This run uses the IHP SG13G2 PDK with a modified .lib file. The gates' delay, capacitance and power values were changed, so the results differ from those of the original IHP SG13G2. The other PDK files (.lef, .gds, wire RC) are unchanged.

**src/rtl/sync_fifo_ram_if.sv**
```systemverilog
// Handshake/bus bundle for sync_fifo_ram: producer/consumer requests in,
// registered read data and status flags out.
interface sync_fifo_ram_if #(
  parameter int DATA_WIDTH = 8,
  parameter int ADDR_WIDTH = 5
);
  logic                  clear;
  logic                  write_enable;
  logic [DATA_WIDTH-1:0] data;
  logic                  read_enable;
  logic [DATA_WIDTH-1:0] out_data;
  logic                  out_valid;
  logic                  full;
  logic                  empty;
  logic                  almost_full;
  logic                  almost_empty;
  logic [ADDR_WIDTH:0]   count;
  logic                  overflow;
  logic                  underflow;

  // Side that issues requests and observes the buffer
  modport master (
    output clear, write_enable, data, read_enable,
    input  out_data, out_valid, full, empty, almost_full, almost_empty,
           count, overflow, underflow
  );

  // The buffer itself
  modport slave (
    input  clear, write_enable, data, read_enable,
    output out_data, out_valid, full, empty, almost_full, almost_empty,
           count, overflow, underflow
  );
endinterface

```
**src/rtl/sync_fifo_ram.sv**
```systemverilog
// Single-clock FIFO with its own inferred dual-port storage array.
// Occupancy count drives registered full/empty/watermark flags; overflow and
// underflow are sticky until reset or clear. Read data has one clock latency.
module sync_fifo_ram #(
  parameter int DATA_WIDTH = 8,
  parameter int ADDR_WIDTH = 5,
  parameter int AF_MARGIN  = 4,
  parameter int AE_MARGIN  = 4
) (
  input logic           clk,
  input logic           rst_n,
  sync_fifo_ram_if.slave bus
);

  localparam int                  DEPTH      = 2 ** ADDR_WIDTH;
  localparam logic [ADDR_WIDTH:0] DEPTH_C    = (ADDR_WIDTH + 1)'(DEPTH);
  localparam logic [ADDR_WIDTH:0] AF_LEVEL_C = (ADDR_WIDTH + 1)'(DEPTH - AF_MARGIN);
  localparam logic [ADDR_WIDTH:0] AE_LEVEL_C = (ADDR_WIDTH + 1)'(AE_MARGIN);
  localparam logic [ADDR_WIDTH:0] ONE_C      = (ADDR_WIDTH + 1)'(1);
  localparam logic [ADDR_WIDTH-1:0] PTR_ONE_C = ADDR_WIDTH'(1);

  // Storage: intentionally not reset so it maps onto plain RAM
  logic [DATA_WIDTH-1:0] mem_q [DEPTH];

  logic [ADDR_WIDTH-1:0] wr_ptr_q, wr_ptr_d;
  logic [ADDR_WIDTH-1:0] rd_ptr_q, rd_ptr_d;
  logic [ADDR_WIDTH:0]   count_q, count_d;
  logic [DATA_WIDTH-1:0] out_q, out_d;
  logic                  out_valid_q, out_valid_d;
  logic                  full_q, full_d;
  logic                  empty_q, empty_d;
  logic                  almost_full_q, almost_full_d;
  logic                  almost_empty_q, almost_empty_d;
  logic                  overflow_q, overflow_d;
  logic                  underflow_q, underflow_d;
  logic                  wr_acc_s;
  logic                  rd_acc_s;

  // Next-state: clear wins; otherwise accept on pre-edge flags, flags follow new count
  always_comb begin
    wr_acc_s       = 1'b0;
    rd_acc_s       = 1'b0;
    wr_ptr_d       = wr_ptr_q;
    rd_ptr_d       = rd_ptr_q;
    count_d        = count_q;
    out_d          = out_q;
    out_valid_d    = 1'b0;
    full_d         = full_q;
    empty_d        = empty_q;
    almost_full_d  = almost_full_q;
    almost_empty_d = almost_empty_q;
    overflow_d     = overflow_q;
    underflow_d    = underflow_q;

    if (bus.clear) begin
      wr_ptr_d       = '0;
      rd_ptr_d       = '0;
      count_d        = '0;
      out_d          = '0;
      out_valid_d    = 1'b0;
      full_d         = 1'b0;
      empty_d        = 1'b1;
      almost_full_d  = 1'b0;
      almost_empty_d = 1'b1;
      overflow_d     = 1'b0;
      underflow_d    = 1'b0;
    end else begin
      wr_acc_s = bus.write_enable && !full_q;
      rd_acc_s = bus.read_enable && !empty_q;

      if (wr_acc_s) begin
        wr_ptr_d = wr_ptr_q + PTR_ONE_C;
      end else begin
        wr_ptr_d = wr_ptr_q;
      end

      if (rd_acc_s) begin
        rd_ptr_d = rd_ptr_q + PTR_ONE_C;
        out_d    = mem_q[rd_ptr_q];
      end else begin
        rd_ptr_d = rd_ptr_q;
        out_d    = out_q;
      end
      out_valid_d = rd_acc_s;

      case ({wr_acc_s, rd_acc_s})
        2'b10:   count_d = count_q + ONE_C;
        2'b01:   count_d = count_q - ONE_C;
        default: count_d = count_q;
      endcase

      overflow_d     = overflow_q  | (bus.write_enable & full_q);
      underflow_d    = underflow_q | (bus.read_enable & empty_q);
      full_d         = (count_d == DEPTH_C);
      empty_d        = (count_d == '0);
      almost_full_d  = (count_d >= AF_LEVEL_C);
      almost_empty_d = (count_d <= AE_LEVEL_C);
    end
  end

  // Control/status registers with asynchronous reset
  always_ff @(posedge clk or negedge rst_n) begin
    if (!rst_n) begin
      wr_ptr_q       <= '0;
      rd_ptr_q       <= '0;
      count_q        <= '0;
      out_q          <= '0;
      out_valid_q    <= 1'b0;
      full_q         <= 1'b0;
      empty_q        <= 1'b1;
      almost_full_q  <= 1'b0;
      almost_empty_q <= 1'b1;
      overflow_q     <= 1'b0;
      underflow_q    <= 1'b0;
    end else begin
      wr_ptr_q       <= wr_ptr_d;
      rd_ptr_q       <= rd_ptr_d;
      count_q        <= count_d;
      out_q          <= out_d;
      out_valid_q    <= out_valid_d;
      full_q         <= full_d;
      empty_q        <= empty_d;
      almost_full_q  <= almost_full_d;
      almost_empty_q <= almost_empty_d;
      overflow_q     <= overflow_d;
      underflow_q    <= underflow_d;
    end
  end

  // Storage write port; a clear cycle never writes
  always_ff @(posedge clk) begin
    if (wr_acc_s) begin
      mem_q[wr_ptr_q] <= bus.data;
    end
  end

  assign bus.out_data     = out_q;
  assign bus.out_valid    = out_valid_q;
  assign bus.full         = full_q;
  assign bus.empty        = empty_q;
  assign bus.almost_full  = almost_full_q;
  assign bus.almost_empty = almost_empty_q;
  assign bus.count        = count_q;
  assign bus.overflow     = overflow_q;
  assign bus.underflow    = underflow_q;

endmodule

```
**src/flat_wrapper.sv**
```systemverilog
// flat-port wrapper written by rule: the top's interface ports become plain ports
module sync_fifo_ram_flat 
#(
  parameter int DATA_WIDTH = 8,
  parameter int ADDR_WIDTH = 5,
  parameter int AF_MARGIN  = 4,
  parameter int AE_MARGIN  = 4
)
  (clk, rst_n, bus_clear, bus_write_enable, bus_data, bus_read_enable, bus_out_data, bus_out_valid, bus_full, bus_empty, bus_almost_full, bus_almost_empty, bus_count, bus_overflow, bus_underflow);
  sync_fifo_ram_if #(.DATA_WIDTH(DATA_WIDTH), .ADDR_WIDTH(ADDR_WIDTH)) bus_i ();
  input logic clk;
  input logic rst_n;
  input wire logic [$bits(bus_i.clear)-1:0] bus_clear;
  input wire logic [$bits(bus_i.write_enable)-1:0] bus_write_enable;
  input wire logic [$bits(bus_i.data)-1:0] bus_data;
  input wire logic [$bits(bus_i.read_enable)-1:0] bus_read_enable;
  output wire logic [$bits(bus_i.out_data)-1:0] bus_out_data;
  output wire logic [$bits(bus_i.out_valid)-1:0] bus_out_valid;
  output wire logic [$bits(bus_i.full)-1:0] bus_full;
  output wire logic [$bits(bus_i.empty)-1:0] bus_empty;
  output wire logic [$bits(bus_i.almost_full)-1:0] bus_almost_full;
  output wire logic [$bits(bus_i.almost_empty)-1:0] bus_almost_empty;
  output wire logic [$bits(bus_i.count)-1:0] bus_count;
  output wire logic [$bits(bus_i.overflow)-1:0] bus_overflow;
  output wire logic [$bits(bus_i.underflow)-1:0] bus_underflow;
  assign bus_i.clear = bus_clear;
  assign bus_i.write_enable = bus_write_enable;
  assign bus_i.data = bus_data;
  assign bus_i.read_enable = bus_read_enable;
  assign bus_out_data = bus_i.out_data;
  assign bus_out_valid = bus_i.out_valid;
  assign bus_full = bus_i.full;
  assign bus_empty = bus_i.empty;
  assign bus_almost_full = bus_i.almost_full;
  assign bus_almost_empty = bus_i.almost_empty;
  assign bus_count = bus_i.count;
  assign bus_overflow = bus_i.overflow;
  assign bus_underflow = bus_i.underflow;
  sync_fifo_ram #(.DATA_WIDTH(DATA_WIDTH), .ADDR_WIDTH(ADDR_WIDTH), .AF_MARGIN(AF_MARGIN), .AE_MARGIN(AE_MARGIN)) u_core (.clk(clk), .rst_n(rst_n), .bus(bus_i));
endmodule
```
**config.mk**
```make
export PLATFORM = ihp-sg13g2
export DESIGN_NAME = sync_fifo_ram_flat
export DESIGN_NICKNAME = d
export VERILOG_FILES = /design/src/rtl/sync_fifo_ram_if.sv /design/src/rtl/sync_fifo_ram.sv /design/src/flat_wrapper.sv
export SDC_FILE = /design/constraint.sdc
export NUM_CORES = 1
export LEC_CHECK = 0
export BUFFER_PORTS_ARGS = -buffer_cell sg13g2_buf_4
export CAP_MARGIN = 20
export CORE_ASPECT_RATIO = 2
export CORE_MARGIN = 20
export CORE_UTILIZATION = 60
export DETAILED_ROUTE_END_ITERATION = 7
export LIB_FILES = /design/modified/sg13g2_stdcell_typ_1p20V_25C.lib
export PLACE_DENSITY = 0.86
export SYNTH_ARGS = -nofsm -noshare
export SYNTH_HDL_FRONTEND = slang
export SYNTH_SLANG_ARGS = --single-unit
```
**constraint.sdc**
```tcl
create_clock -name clk -period 2.11 [get_ports clk]
set_clock_uncertainty 0.15 [all_clocks]
set_input_delay 0.211 -clock clk [delete_from_list [all_inputs] [get_ports clk]]
set_output_delay 0.211 -clock clk [all_outputs]
set_load 0.02 [all_outputs]
```
**ihp-sg13g2_excerpts/config.mk**
```make
# Some lines of ihp-sg13g2/config.mk
# A value set with ?= is a default, which the design's own settings replace.
export DONT_USE_CELLS += \
sg13g2_lgcp_1 \
sg13g2_sighold \
sg13g2_slgcp_1 \
sg13g2_dfrbp_2
export IO_PLACER_V ?= Metal2
export IO_PLACER_H ?= Metal3
export CORE_MARGIN ?= 17.5
export PLACE_DENSITY ?= 0.65
export MIN_ROUTING_LAYER    ?= Metal2
export MAX_ROUTING_LAYER    ?= Metal5
```
**ihp-sg13g2_excerpts/tech.lef**
```lef
# Some lines of ihp-sg13g2/lef/sg13g2_tech.lef
LAYER Metal2
  TYPE ROUTING ;
  DIRECTION VERTICAL ;
  PITCH 0.48 ;
  WIDTH 0.20 ;
END Metal2
LAYER Metal3
  TYPE ROUTING ;
  DIRECTION HORIZONTAL ;
  PITCH 0.42 ;
  WIDTH 0.20 ;
END Metal3
LAYER Metal4
  TYPE ROUTING ;
  DIRECTION VERTICAL ;
  PITCH 0.48 ;
  WIDTH 0.20 ;
END Metal4
LAYER Metal5
  TYPE ROUTING ;
  DIRECTION HORIZONTAL ;
  PITCH 0.42 ;
  WIDTH 0.20 ;
END Metal5
# Some lines of ihp-sg13g2/lef/sg13g2_stdcell.lef
SITE CoreSite
  CLASS CORE ;
  SIZE 0.48 BY 3.78 ;
END CoreSite
```
**ihp-sg13g2_excerpts/setRC.tcl**
```tcl
# Some lines of ihp-sg13g2/setRC.tcl
# Resistance in kohm and capacitance in pF, per um of wire. Final timing uses extracted values instead.
set_layer_rc -layer Metal2 -resistance 2.53519E-03 -capacitance 1.69121E-04
set_layer_rc -layer Metal3 -resistance 1.54329E-03 -capacitance 1.82832E-04
set_layer_rc -layer Metal4 -resistance 6.31424E-04 -capacitance 1.66454E-04
set_layer_rc -layer Metal5 -resistance 6.84051E-04 -capacitance 8.57431E-05
set_wire_rc -signal -resistance 2.07259E-03 -capacitance 1.73072E-04
set_wire_rc -clock -resistance 2.48603E-03 -capacitance 1.44812E-04
```
**ihp-sg13g2_excerpts/modified/cells.lib**
```liberty
/* modified .lib: these are not the original PDK's values */
/* Excerpt of the modified library that the flow read. It holds, for a selection of cell families,
   the type with the most instances after synthesis. It also covers part of the worst setup path
   after layout. Delay tables are given for some arcs of that path, cut to the rows and columns near
   its slews and loads. Where several tables fit an arc's edges, the slowest sets its delay; tables
   that set no delay on this path are left out. The other tables are samples, cut to their first
   index points. Other cells, attributes and tables are omitted. */
/* /design/modified/sg13g2_stdcell_typ_1p20V_25C.lib (modified) */
library (sg13g2_stdcell_typ_1p20V_25C) {
  delay_model : table_lookup;
  capacitive_load_unit (1,pf);
  leakage_power_unit : "1pW";
  time_unit : "1ns";
  voltage_unit : "1V";
  nom_voltage : 1.2;
  power_lut_template (POWER_7x7ds1) {
    variable_1 : input_transition_time;
    variable_2 : total_output_net_capacitance;
  }
  lu_table_template (TIMING_DELAY_7x7ds1) {
    variable_1 : input_net_transition;
    variable_2 : total_output_net_capacitance;
  }
  power_lut_template (passive_POWER_7x1ds1) {
    variable_1 : input_transition_time;
  }
  cell (sg13g2_a21oi_1) {
    area : 9.072;
    cell_leakage_power : 66.3967;
    pin (Y) {
      direction : "output";
      function : "!((A1*A2)+B1)";
      max_capacitance : 0.3;
    }
    pin (A1) {
      direction : "input";
      capacitance : 0.00313448;
    }
    pin (A2) {
      direction : "input";
      capacitance : 0.00317147;
    }
    pin (B1) {
      direction : "input";
      capacitance : 0.00299342;
    }
  }
  cell (sg13g2_a22oi_1) {
    area : 10.8486;
    pin (Y) {
      direction : "output";
      function : "!((A1*A2)+(B1*B2))";
      max_capacitance : 0.3;
      timing () {
        related_pin : "B1";
        timing_sense : negative_unate;
        timing_type : combinational;
        when : "(A1 * !A2)";
        cell_rise (TIMING_DELAY_7x7ds1) {
          index_1 ("0.0186, 0.0966");
          index_2 ("0.001, 0.0234, 0.039");
          values ( \
            "0.0433293, 0.143857, 0.212409", \
            "0.0665711, 0.171173, 0.239937" \
          );
        }
      }
    }
    pin (A1) {
      direction : "input";
      capacitance : 0.00322775;
    }
    pin (A2) {
      direction : "input";
      capacitance : 0.00321952;
    }
    pin (B1) {
      direction : "input";
      capacitance : 0.00315938;
    }
    pin (B2) {
      direction : "input";
      capacitance : 0.00313601;
    }
  }
  cell (sg13g2_and2_1) {
    area : 9.072;
    cell_leakage_power : 81.1899;
    pin (X) {
      direction : "output";
      function : "(A*B)";
      max_capacitance : 0.3;
      timing () {
        related_pin : "A";
        timing_sense : positive_unate;
        timing_type : combinational;
        cell_rise (TIMING_DELAY_7x7ds1) {
          index_1 ("0.0186, 0.0966, 0.174");
          index_2 ("0.001, 0.0234, 0.039");
          values ( \
            "0.0576788, 0.117521, 0.155543", \
            "0.0856839, 0.146373, 0.184329", \
            "0.104062, 0.16547, 0.203622" \
          );
        }
      }
    }
    pin (A) {
      direction : "input";
      capacitance : 0.00272054;
    }
    pin (B) {
      direction : "input";
      capacitance : 0.00271365;
    }
  }
  cell (sg13g2_buf_1) {
    area : 7.2576;
    cell_leakage_power : 112.523;
    pin (X) {
      direction : "output";
      function : "A";
      max_capacitance : 0.3;
      internal_power () {
        related_pin : "A";
        rise_power (POWER_7x7ds1) {
          index_1 ("0.0186, 0.0966, 0.174");
          index_2 ("0.001, 0.0234, 0.039");
          values ( \
            "0.00582871, 0.00624691, 0.00623617", \
            "0.00555191, 0.00589469, 0.00597303", \
            "0.00559066, 0.00584212, 0.00585091" \
          );
        }
      }
    }
    pin (A) {
      direction : "input";
      capacitance : 0.002535;
    }
  }
  cell (sg13g2_buf_2) {
    area : 9.072;
    pin (X) {
      direction : "output";
      function : "A";
      max_capacitance : 0.6;
      timing () {
        related_pin : "A";
        timing_sense : positive_unate;
        timing_type : combinational;
        cell_rise (TIMING_DELAY_7x7ds1) {
          index_1 ("0.3294, 0.6408, 1.263");
          index_2 ("0.001, 0.0468");
          values ( \
            "0.100843, 0.151613", \
            "0.132618, 0.189914", \
            "0.175619, 0.243185" \
          );
        }
      }
    }
    pin (A) {
      direction : "input";
      capacitance : 0.00293357;
    }
  }
  cell (sg13g2_dfrbpq_1) {
    area : 48.9888;
    cell_leakage_power : 571.778;
    pin (Q) {
      direction : "output";
      function : "IQ";
      max_capacitance : 0.3;
      timing () {
        related_pin : "CLK";
        timing_sense : non_unate;
        timing_type : rising_edge;
        cell_rise (TIMING_DELAY_7x7ds1) {
          index_1 ("0.0186, 0.0966, 0.174");
          index_2 ("0.0648, 0.108, 0.18");
          values ( \
            "0.380518, 0.515601, 0.740671", \
            "0.42335, 0.558522, 0.783735", \
            "0.452194, 0.587324, 0.812449" \
          );
        }
      }
    }
    pin (CLK) {
      direction : "input";
      capacitance : 0.0034898;
      internal_power () {
        rise_power (passive_POWER_7x1ds1) {
          index_1 ("0.0186, 0.0966");
          values ( \
            "0.0143608, 0.0138587" \
          );
        }
      }
    }
    pin (D) {
      direction : "input";
      capacitance : 0.00178872;
    }
    pin (RESET_B) {
      direction : "input";
      capacitance : 0.00640919;
    }
    ff (IQ,IQN) {
      clear : "RESET_B'";
      clocked_on : "CLK";
      next_state : "D";
    }
  }
  cell (sg13g2_inv_1) {
    area : 5.4432;
    cell_leakage_power : 35.9118;
    pin (Y) {
      direction : "output";
      function : "!(A)";
      max_capacitance : 0.3;
      timing () {
        related_pin : "A";
        timing_sense : negative_unate;
        timing_type : combinational;
        cell_rise (TIMING_DELAY_7x7ds1) {
          index_1 ("0.0186, 0.0966, 0.174");
          index_2 ("0.001, 0.0234");
          values ( \
            "0.0215929, 0.0891417", \
            "0.0418251, 0.133748", \
            "0.0519323, 0.169082" \
          );
        }
      }
    }
    pin (A) {
      direction : "input";
      capacitance : 0.00378503;
    }
  }
  cell (sg13g2_mux2_1) {
    area : 18.144;
    cell_leakage_power : 209.388;
    pin (X) {
      direction : "output";
      function : "(!S*A0)+(S*A1)";
      max_capacitance : 0.3;
      internal_power () {
        related_pin : "S";
        rise_power (POWER_7x7ds1) {
          index_1 ("0.0186, 0.0966, 0.174");
          index_2 ("0.001, 0.0234");
          values ( \
            "0.00771525, 0.00803876", \
            "0.00763762, 0.00794472", \
            "0.0076111, 0.00785802" \
          );
        }
      }
    }
    pin (A0) {
      direction : "input";
      capacitance : 0.00342008;
    }
    pin (A1) {
      direction : "input";
      capacitance : 0.00354807;
    }
    pin (S) {
      direction : "input";
      capacitance : 0.00621188;
    }
  }
  cell (sg13g2_mux4_1) {
    area : 38.1024;
    pin (X) {
      direction : "output";
      function : "(A0*(!S0*!S1))+(A1*(S0*!S1))+(A2*(!S0*S1))+(A3*(S0*S1))";
      max_capacitance : 0.3;
      timing () {
        related_pin : "S1";
        timing_sense : negative_unate;
        timing_type : combinational;
        when : "(A0 * !A2 * !S0)";
        cell_fall (TIMING_DELAY_7x7ds1) {
          index_1 ("0.174, 0.3294, 0.6408");
          index_2 ("0.001, 0.0234, 0.039");
          values ( \
            "0.152031, 0.224973, 0.261413", \
            "0.179948, 0.252703, 0.288937", \
            "0.219535, 0.292144, 0.328656" \
          );
        }
      }
    }
    pin (A0) {
      direction : "input";
      capacitance : 0.00342235;
    }
    pin (A1) {
      direction : "input";
      capacitance : 0.00339448;
    }
    pin (A2) {
      direction : "input";
      capacitance : 0.00342069;
    }
    pin (A3) {
      direction : "input";
      capacitance : 0.00349666;
    }
    pin (S0) {
      direction : "input";
      capacitance : 0.010146;
    }
    pin (S1) {
      direction : "input";
      capacitance : 0.0061722;
    }
  }
  cell (sg13g2_nand2_1) {
    area : 7.2576;
    cell_leakage_power : 84.4954;
    pin (Y) {
      direction : "output";
      function : "!(A*B)";
      max_capacitance : 0.3;
      timing () {
        related_pin : "A";
        timing_sense : negative_unate;
        timing_type : combinational;
        cell_rise (TIMING_DELAY_7x7ds1) {
          index_1 ("0.0186, 0.0966");
          index_2 ("0.001, 0.0234, 0.039");
          values ( \
            "0.0215821, 0.0825173, 0.123591", \
            "0.0415203, 0.123037, 0.165576" \
          );
        }
      }
    }
    pin (A) {
      direction : "input";
      capacitance : 0.0031168;
    }
    pin (B) {
      direction : "input";
      capacitance : 0.00321637;
    }
  }
  cell (sg13g2_nor2_1) {
    area : 7.2576;
    cell_leakage_power : 53.9003;
    pin (Y) {
      direction : "output";
      function : "!(A+B)";
      max_capacitance : 0.3;
      timing () {
        related_pin : "A";
        timing_sense : negative_unate;
        timing_type : combinational;
        cell_rise (TIMING_DELAY_7x7ds1) {
          index_1 ("0.0186, 0.0966, 0.174");
          index_2 ("0.001, 0.0234");
          values ( \
            "0.0432063, 0.178105", \
            "0.0675789, 0.210161", \
            "0.080822, 0.238132" \
          );
        }
      }
    }
    pin (A) {
      direction : "input";
      capacitance : 0.00370963;
    }
    pin (B) {
      direction : "input";
      capacitance : 0.00356125;
    }
  }
  cell (sg13g2_o21ai_1) {
    area : 9.072;
    cell_leakage_power : 115.242;
    pin (Y) {
      direction : "output";
      function : "!((A1+A2)*B1)";
      max_capacitance : 0.3;
      timing () {
        related_pin : "A2";
        timing_sense : negative_unate;
        timing_type : combinational;
        cell_fall (TIMING_DELAY_7x7ds1) {
          index_1 ("0.0186, 0.0966");
          index_2 ("0.001, 0.0234, 0.039");
          values ( \
            "0.0416817, 0.141693, 0.209732", \
            "0.0663195, 0.178865, 0.247782" \
          );
        }
      }
    }
    pin (A1) {
      direction : "input";
      capacitance : 0.0032704;
    }
    pin (A2) {
      direction : "input";
      capacitance : 0.00324038;
    }
    pin (B1) {
      direction : "input";
      capacitance : 0.00311334;
    }
  }
  cell (sg13g2_or2_1) {
    area : 9.072;
    cell_leakage_power : 65.4901;
    pin (X) {
      direction : "output";
      function : "(A+B)";
      max_capacitance : 0.3;
      timing () {
        related_pin : "A";
        timing_sense : positive_unate;
        timing_type : combinational;
        cell_rise (TIMING_DELAY_7x7ds1) {
          index_1 ("0.0186, 0.0966");
          index_2 ("0.001, 0.0234, 0.039");
          values ( \
            "0.0366384, 0.0795216, 0.107753", \
            "0.0607948, 0.104018, 0.132284" \
          );
        }
      }
    }
    pin (A) {
      direction : "input";
      capacitance : 0.00291312;
    }
    pin (B) {
      direction : "input";
      capacitance : 0.0027106;
    }
  }
  cell (sg13g2_tiehi) {
    area : 7.2576;
    cell_leakage_power : 49.3562;
    pin (L_HI) {
      direction : "output";
      function : "1";
    }
  }
  cell (sg13g2_xnor2_1) {
    area : 14.5152;
    cell_leakage_power : 165.552;
    pin (Y) {
      direction : "output";
      function : "!(A^B)";
      max_capacitance : 0.3;
      timing () {
        related_pin : "A";
        timing_sense : non_unate;
        timing_type : combinational;
        cell_rise (TIMING_DELAY_7x7ds1) {
          index_1 ("0.0186, 0.0966");
          index_2 ("0.001, 0.0234");
          values ( \
            "0.0576599, 0.1976", \
            "0.0868541, 0.231698" \
          );
        }
      }
    }
    pin (A) {
      direction : "input";
      capacitance : 0.00590288;
    }
    pin (B) {
      direction : "input";
      capacitance : 0.00534273;
    }
  }
}
```
Results with the modified .lib:
# Cells and area after synthesis, for the excerpt's cell types

Cells by type:

| cell type        | count | area (µm²) |
|---|---|---|
| dfrbpq_1         | 287   | 14059.8 |
| mux2_1           | 272   | 4935.2 |
| buf_1            | 67    | 486.3 |
| mux4_1           | 58    | 2209.9 |
| nor2_1           | 54    | 391.9 |
| nand2_1          | 33    | 239.5 |
| o21ai_1          | 30    | 272.2 |
| a21oi_1          | 18    | 163.3 |
| buf_2            | 18    | 163.3 |
| xnor2_1          | 11    | 159.7 |
| a22oi_1          | 10    | 108.5 |
| inv_1            | 8     | 43.5 |
| and2_1           | 6     | 54.4 |
| or2_1            | 5     | 45.4 |
| tiehi            | 1     | 7.3 |
| other types (20) | 126   | 1455.1 |
| all cells        | 1004  | 24795.2 |

# Worst setup path after layout, arc by arc

Loads are pin plus wire capacitance. Wire resistance can move a delay away from a plain table lookup.

Path type: register -> register
Launch clock arrival: 0.1721 ns

Arc by arc:

| cell type | pins     | edges        | wire delay to the input (ns) | slew at the input (ns) | fanout | output load (pF) | cell delay (ns) | output arrival (ns) |
|---|---|---|---|---|---|---|---|---|
| dfrbpq_1  | CLK -> Q | rise -> rise | 0.0000                       | 0.0169                 | 8      | 0.0726           | 0.4021          | 0.5741 |
| buf_2     | A -> X   | rise -> rise | 0.0004                       | 0.3357                 | 6      | 0.0441           | 0.1490          | 0.7236 |
| buf_1     | A -> X   | rise -> rise | 0.0007                       | 0.0687                 | 7      | 0.0796           | 0.1927          | 0.9170 |
| mux4_1    | S1 -> X  | rise -> fall | 0.0019                       | 0.2160                 | 1      | 0.0196           | 0.2198          | 1.1387 |
| mux4_1    | A1 -> X  | fall -> fall | 0.0006                       | 0.0864                 | 1      | 0.0194           | 0.2358          | 1.3751 |
| a22oi_1   | B1 -> Y  | fall -> rise | 0.0005                       | 0.0855                 | 1      | 0.0082           | 0.0967          | 1.4724 |
| o21ai_1   | A2 -> Y  | rise -> fall | 0.0001                       | 0.0846                 | 1      | 0.0037           | 0.0758          | 1.5483 |

Arrival: 1.5483 ns
Data required time: 1.9868 ns
Slack: 0.4385 ns

Results with the modified .lib:
==> metrics.txt <==
outcome=finished clean; Period minus WS final=around 1.7 ns; Tap Count=0; peak supply drop=8340 uV; gr usage total=10.4%; Avg WL per Cell=around 34 microns; Main synth FF type=dfrbpq_1; DIE AREA=between 0.06 and 0.07 sq mm; gp weighted congestion=around 0.48; dpl ws=roughly 0.44 ns; count of cell types in the netlist=35; Min Hold Slack=0.0372 ns; Layout area overhead=17.9%; placed cell area=0.0270 sq mm; I/O pins=34; Setup Total Neg Slack=0 ns; CP Data Arrival Time=roughly 1.6 ns; largest net degree at the start of global routing=9; period utilisation layout=between 70% and 80%; final std cell area, no fill=0.0292 sq mm; initial drt markers=about 620; CP Max Fanout=8; post-CTS sizing=0; worst-skew pair later-pin latency=between 0.15 and 0.2 ns; CP endpoint kind=flip-flop; post-synthesis compound-gate area fraction=2.59%; Mapped Area=roughly 0.025 sq mm; required time of the critical path=between 1.5 and 2 ns; simple-gate portion of the synthesized area=under 10%; cts bufs inserted=45; crit-path max cell delay=0.40 ns; LEAKAGE=0.853 uW; H-Tree Level Count=3; mux contribution to synthesized area=between 20 and 30%; Total Wirelength=46,200 microns; Vias/cell=between 6 and 7; worst slew margin relative to its limit=85.1%; Detail Route Antenna Nets=0; Power Dens Cells=about 580 mW/mm^2; Max Clock Freq=approximately 600 MHz; first-pass GRT wire length=approximately 70,000 microns; top cell type by total area after synthesis=dfrbpq_1; Setup violations, final=0; cts hold-fix bufs=0; filler instances=1,547; Startpoint Class=flip-flop; die width=between 150 and 200 microns; final net count=1,367; cell mode on critical path=mux4_1; worst path cell trace=buf_2, buf_1, mux4_1, mux4_1, a22oi_1, o21ai_1; CTS tree=done; Rows=75; Final HPWL DP=33,900 microns; main combinational cell family by area after synthesis=multiplexers; Final Hold Fails=0; Clock transition at path regs=0.02 ns; RSZ-0062 raised after global routing=false; IO Port Bufs=33; final max-slew violation count=0; ratio of cells with drive above 1 in the final layout=under 10%; starting density of the core=between 60% and 70%; sequential area share after synthesis=between 50% and 60%; Worst-Margin Slew=0.373 ns; total inserted antenna cells=0; core area=between 0.04 and 0.05 sq mm; setup slack after layout=between 0.4 and 0.5 ns; CTS Root Cell=buf_16; DRC=0; via count=around 8,900; Yosys top cell area share=between 50% and 60%; Slowest-stage cell, CP=dfrbpq_1; WS Path Type=reg2reg; vias in the first global route=9,036; XOR/XNOR share of the synthesized area=less than 1%; Die Span Y=~330 microns; register bit total from synthesis=about 290; clk sinks=roughly 290; Syn Area/Cell=approximately 25 sq um; initial antenna violation count=0; max cap viols=0; Post CTS Setup Buffer Count=0; CTS Buffer Depth=3; max-fanout violation count=0; Congestion Overflow GR=0; Syn. warnings=1; DRT Pass-1 Iters=4; Synth Instances=1,004; worst hold path class=in2reg; Area contributors post-synth=dfrbpq_1 57%, mux2_1 20%, mux4_1 8.9%, buf_1 2.0%, nor2_1 1.6%
==> final cells by class <==
class | instances | area, sq um | share of cell area (%)
multi-input cells | 596 | 9620 | 32.9
repair buffers | 159 | 1410 | 4.83
flip-flops and latches | 287 | 14100 | 48.1
clock buffers | 49 | 2220 | 7.60
inverters | 9 | 50.8 | 0.174
clock inverters | 1 | 5.44 | 0.0186
tie cells | 256 | 1860 | 6.36
==> final timing paths <==
check,from,endpoint,slack (ns),cells past startpoint
min reg2reg,u_core.bus.overflow,u_core.bus.overflow,0.16,2
min in group asynchronous,rst_n,u_core.bus.almost_full,0.08,1
min,bus_clear,u_core.rd_ptr_q[2],0.04,2
max in group asynchronous,rst_n,u_core.wr_ptr_q[2],1.33,3
max,u_core.rd_ptr_q[1],u_core.bus.out_data[5],0.44,6
max reg2reg,u_core.rd_ptr_q[1],u_core.bus.out_data[5],0.44,6
==> sequential cells by signal (all words and copies together) (netlist names) <==
signal	flops
u_core.bus.almost_empty	1
u_core.bus.almost_full	1
u_core.bus.count	6
u_core.bus.empty	1
u_core.bus.full	1
u_core.bus.out_data	8
u_core.bus.out_valid	1
u_core.bus.overflow	1
u_core.bus.underflow	1
u_core.mem_q	256
u_core.rd_ptr_q	5
u_core.wr_ptr_q	5
==> cell families after synthesis <==
logic type,after synthesis
other,1
flip-flops,287
buffers and inverters,120
XOR/XNOR,17
AND/OR/NAND/NOR,184
AO/OA/AOI/OAI,65
multiplexers,330
==> critical path, delay by kind of cell, from the launching register on <==
| kind | cells | cell delay [ns] |
|---|---|---|
| AO/OA/AOI/OAI | 2 | 0.18 |
| buffers and inverters | 2 | 0.34 |
| flip-flops | 1 | 0.40 |
| multiplexers | 2 | 0.46 |
==> per-layer routing <==
layer | track usage, % | wire [microns] | vias to the layer above
Metal5 | 0 | 1 | -
Metal4 | 0.862 | 3290 | 2
Metal3 | 12.0 | 15800 | 347
Metal2 | 30.8 | 27100 | 4242
Metal1 | - | - | 4336
==> per-stage QoR <==
step	total power [uW]	instances	utilization (%)
2_1_floorplan	11200	1259	-
3_3_place_gp	11500	1307	66.4
3_5_place_dp	11500	1307	66.4
4_1_cts	16800	1357	71.8
5_1_grt	17100	1357	71.8
6_report	16800	1357	71.8
==> placed cells by master (no fill, tap or decap), types with 8 or more instances in the layout <==
cell type	netlist	final
dfrbpq_1	287	287
mux2_1	272	272
tiehi	1	256
buf_1	67	119
mux4_1	58	58
nor2_1	54	54
buf_16	0	49
buf_4	23	34
nand2_1	33	33
o21ai_1	30	30
nand2b_1	22	22
nand3_1	19	19
a21oi_1	18	18
nor3_1	12	12
xnor2_1	11	11
a22oi_1	10	10
inv_1	8	9
nand4_1	8	8
==> cells in the mapped netlist (2+ instances only) <==
cell,instances
nand2_2,3
buf_8,3
buf_1,67
xnor2_1,11
a21o_1,2
nor2_1,54
nor3_1,12
a221oi_1,5
nand2_1,33
a21oi_1,18
and3_1,2
buf_2,18
o21ai_1,30
nor4_1,5
dfrbpq_1,287
and2_1,6
nor2b_1,6
mux2_1,272
or2_1,5
a22oi_1,10
xor2_1,6
nand3_1,19
inv_1,8
buf_4,23
nand4_1,8
mux4_1,58
and4_1,2
nand3b_1,3
nand2b_1,22
==> power by group <==
part / switching, uW / internal (uW) / total [uW]
Clock: 1840 / 3460 / 5300
Combinational: 635 / 606 / 1240
Sequential: 149 / 10100 / 10300
Total: 2620 / 14200 / 16800
No activity file was read; power rests on OpenSTA's default activity.
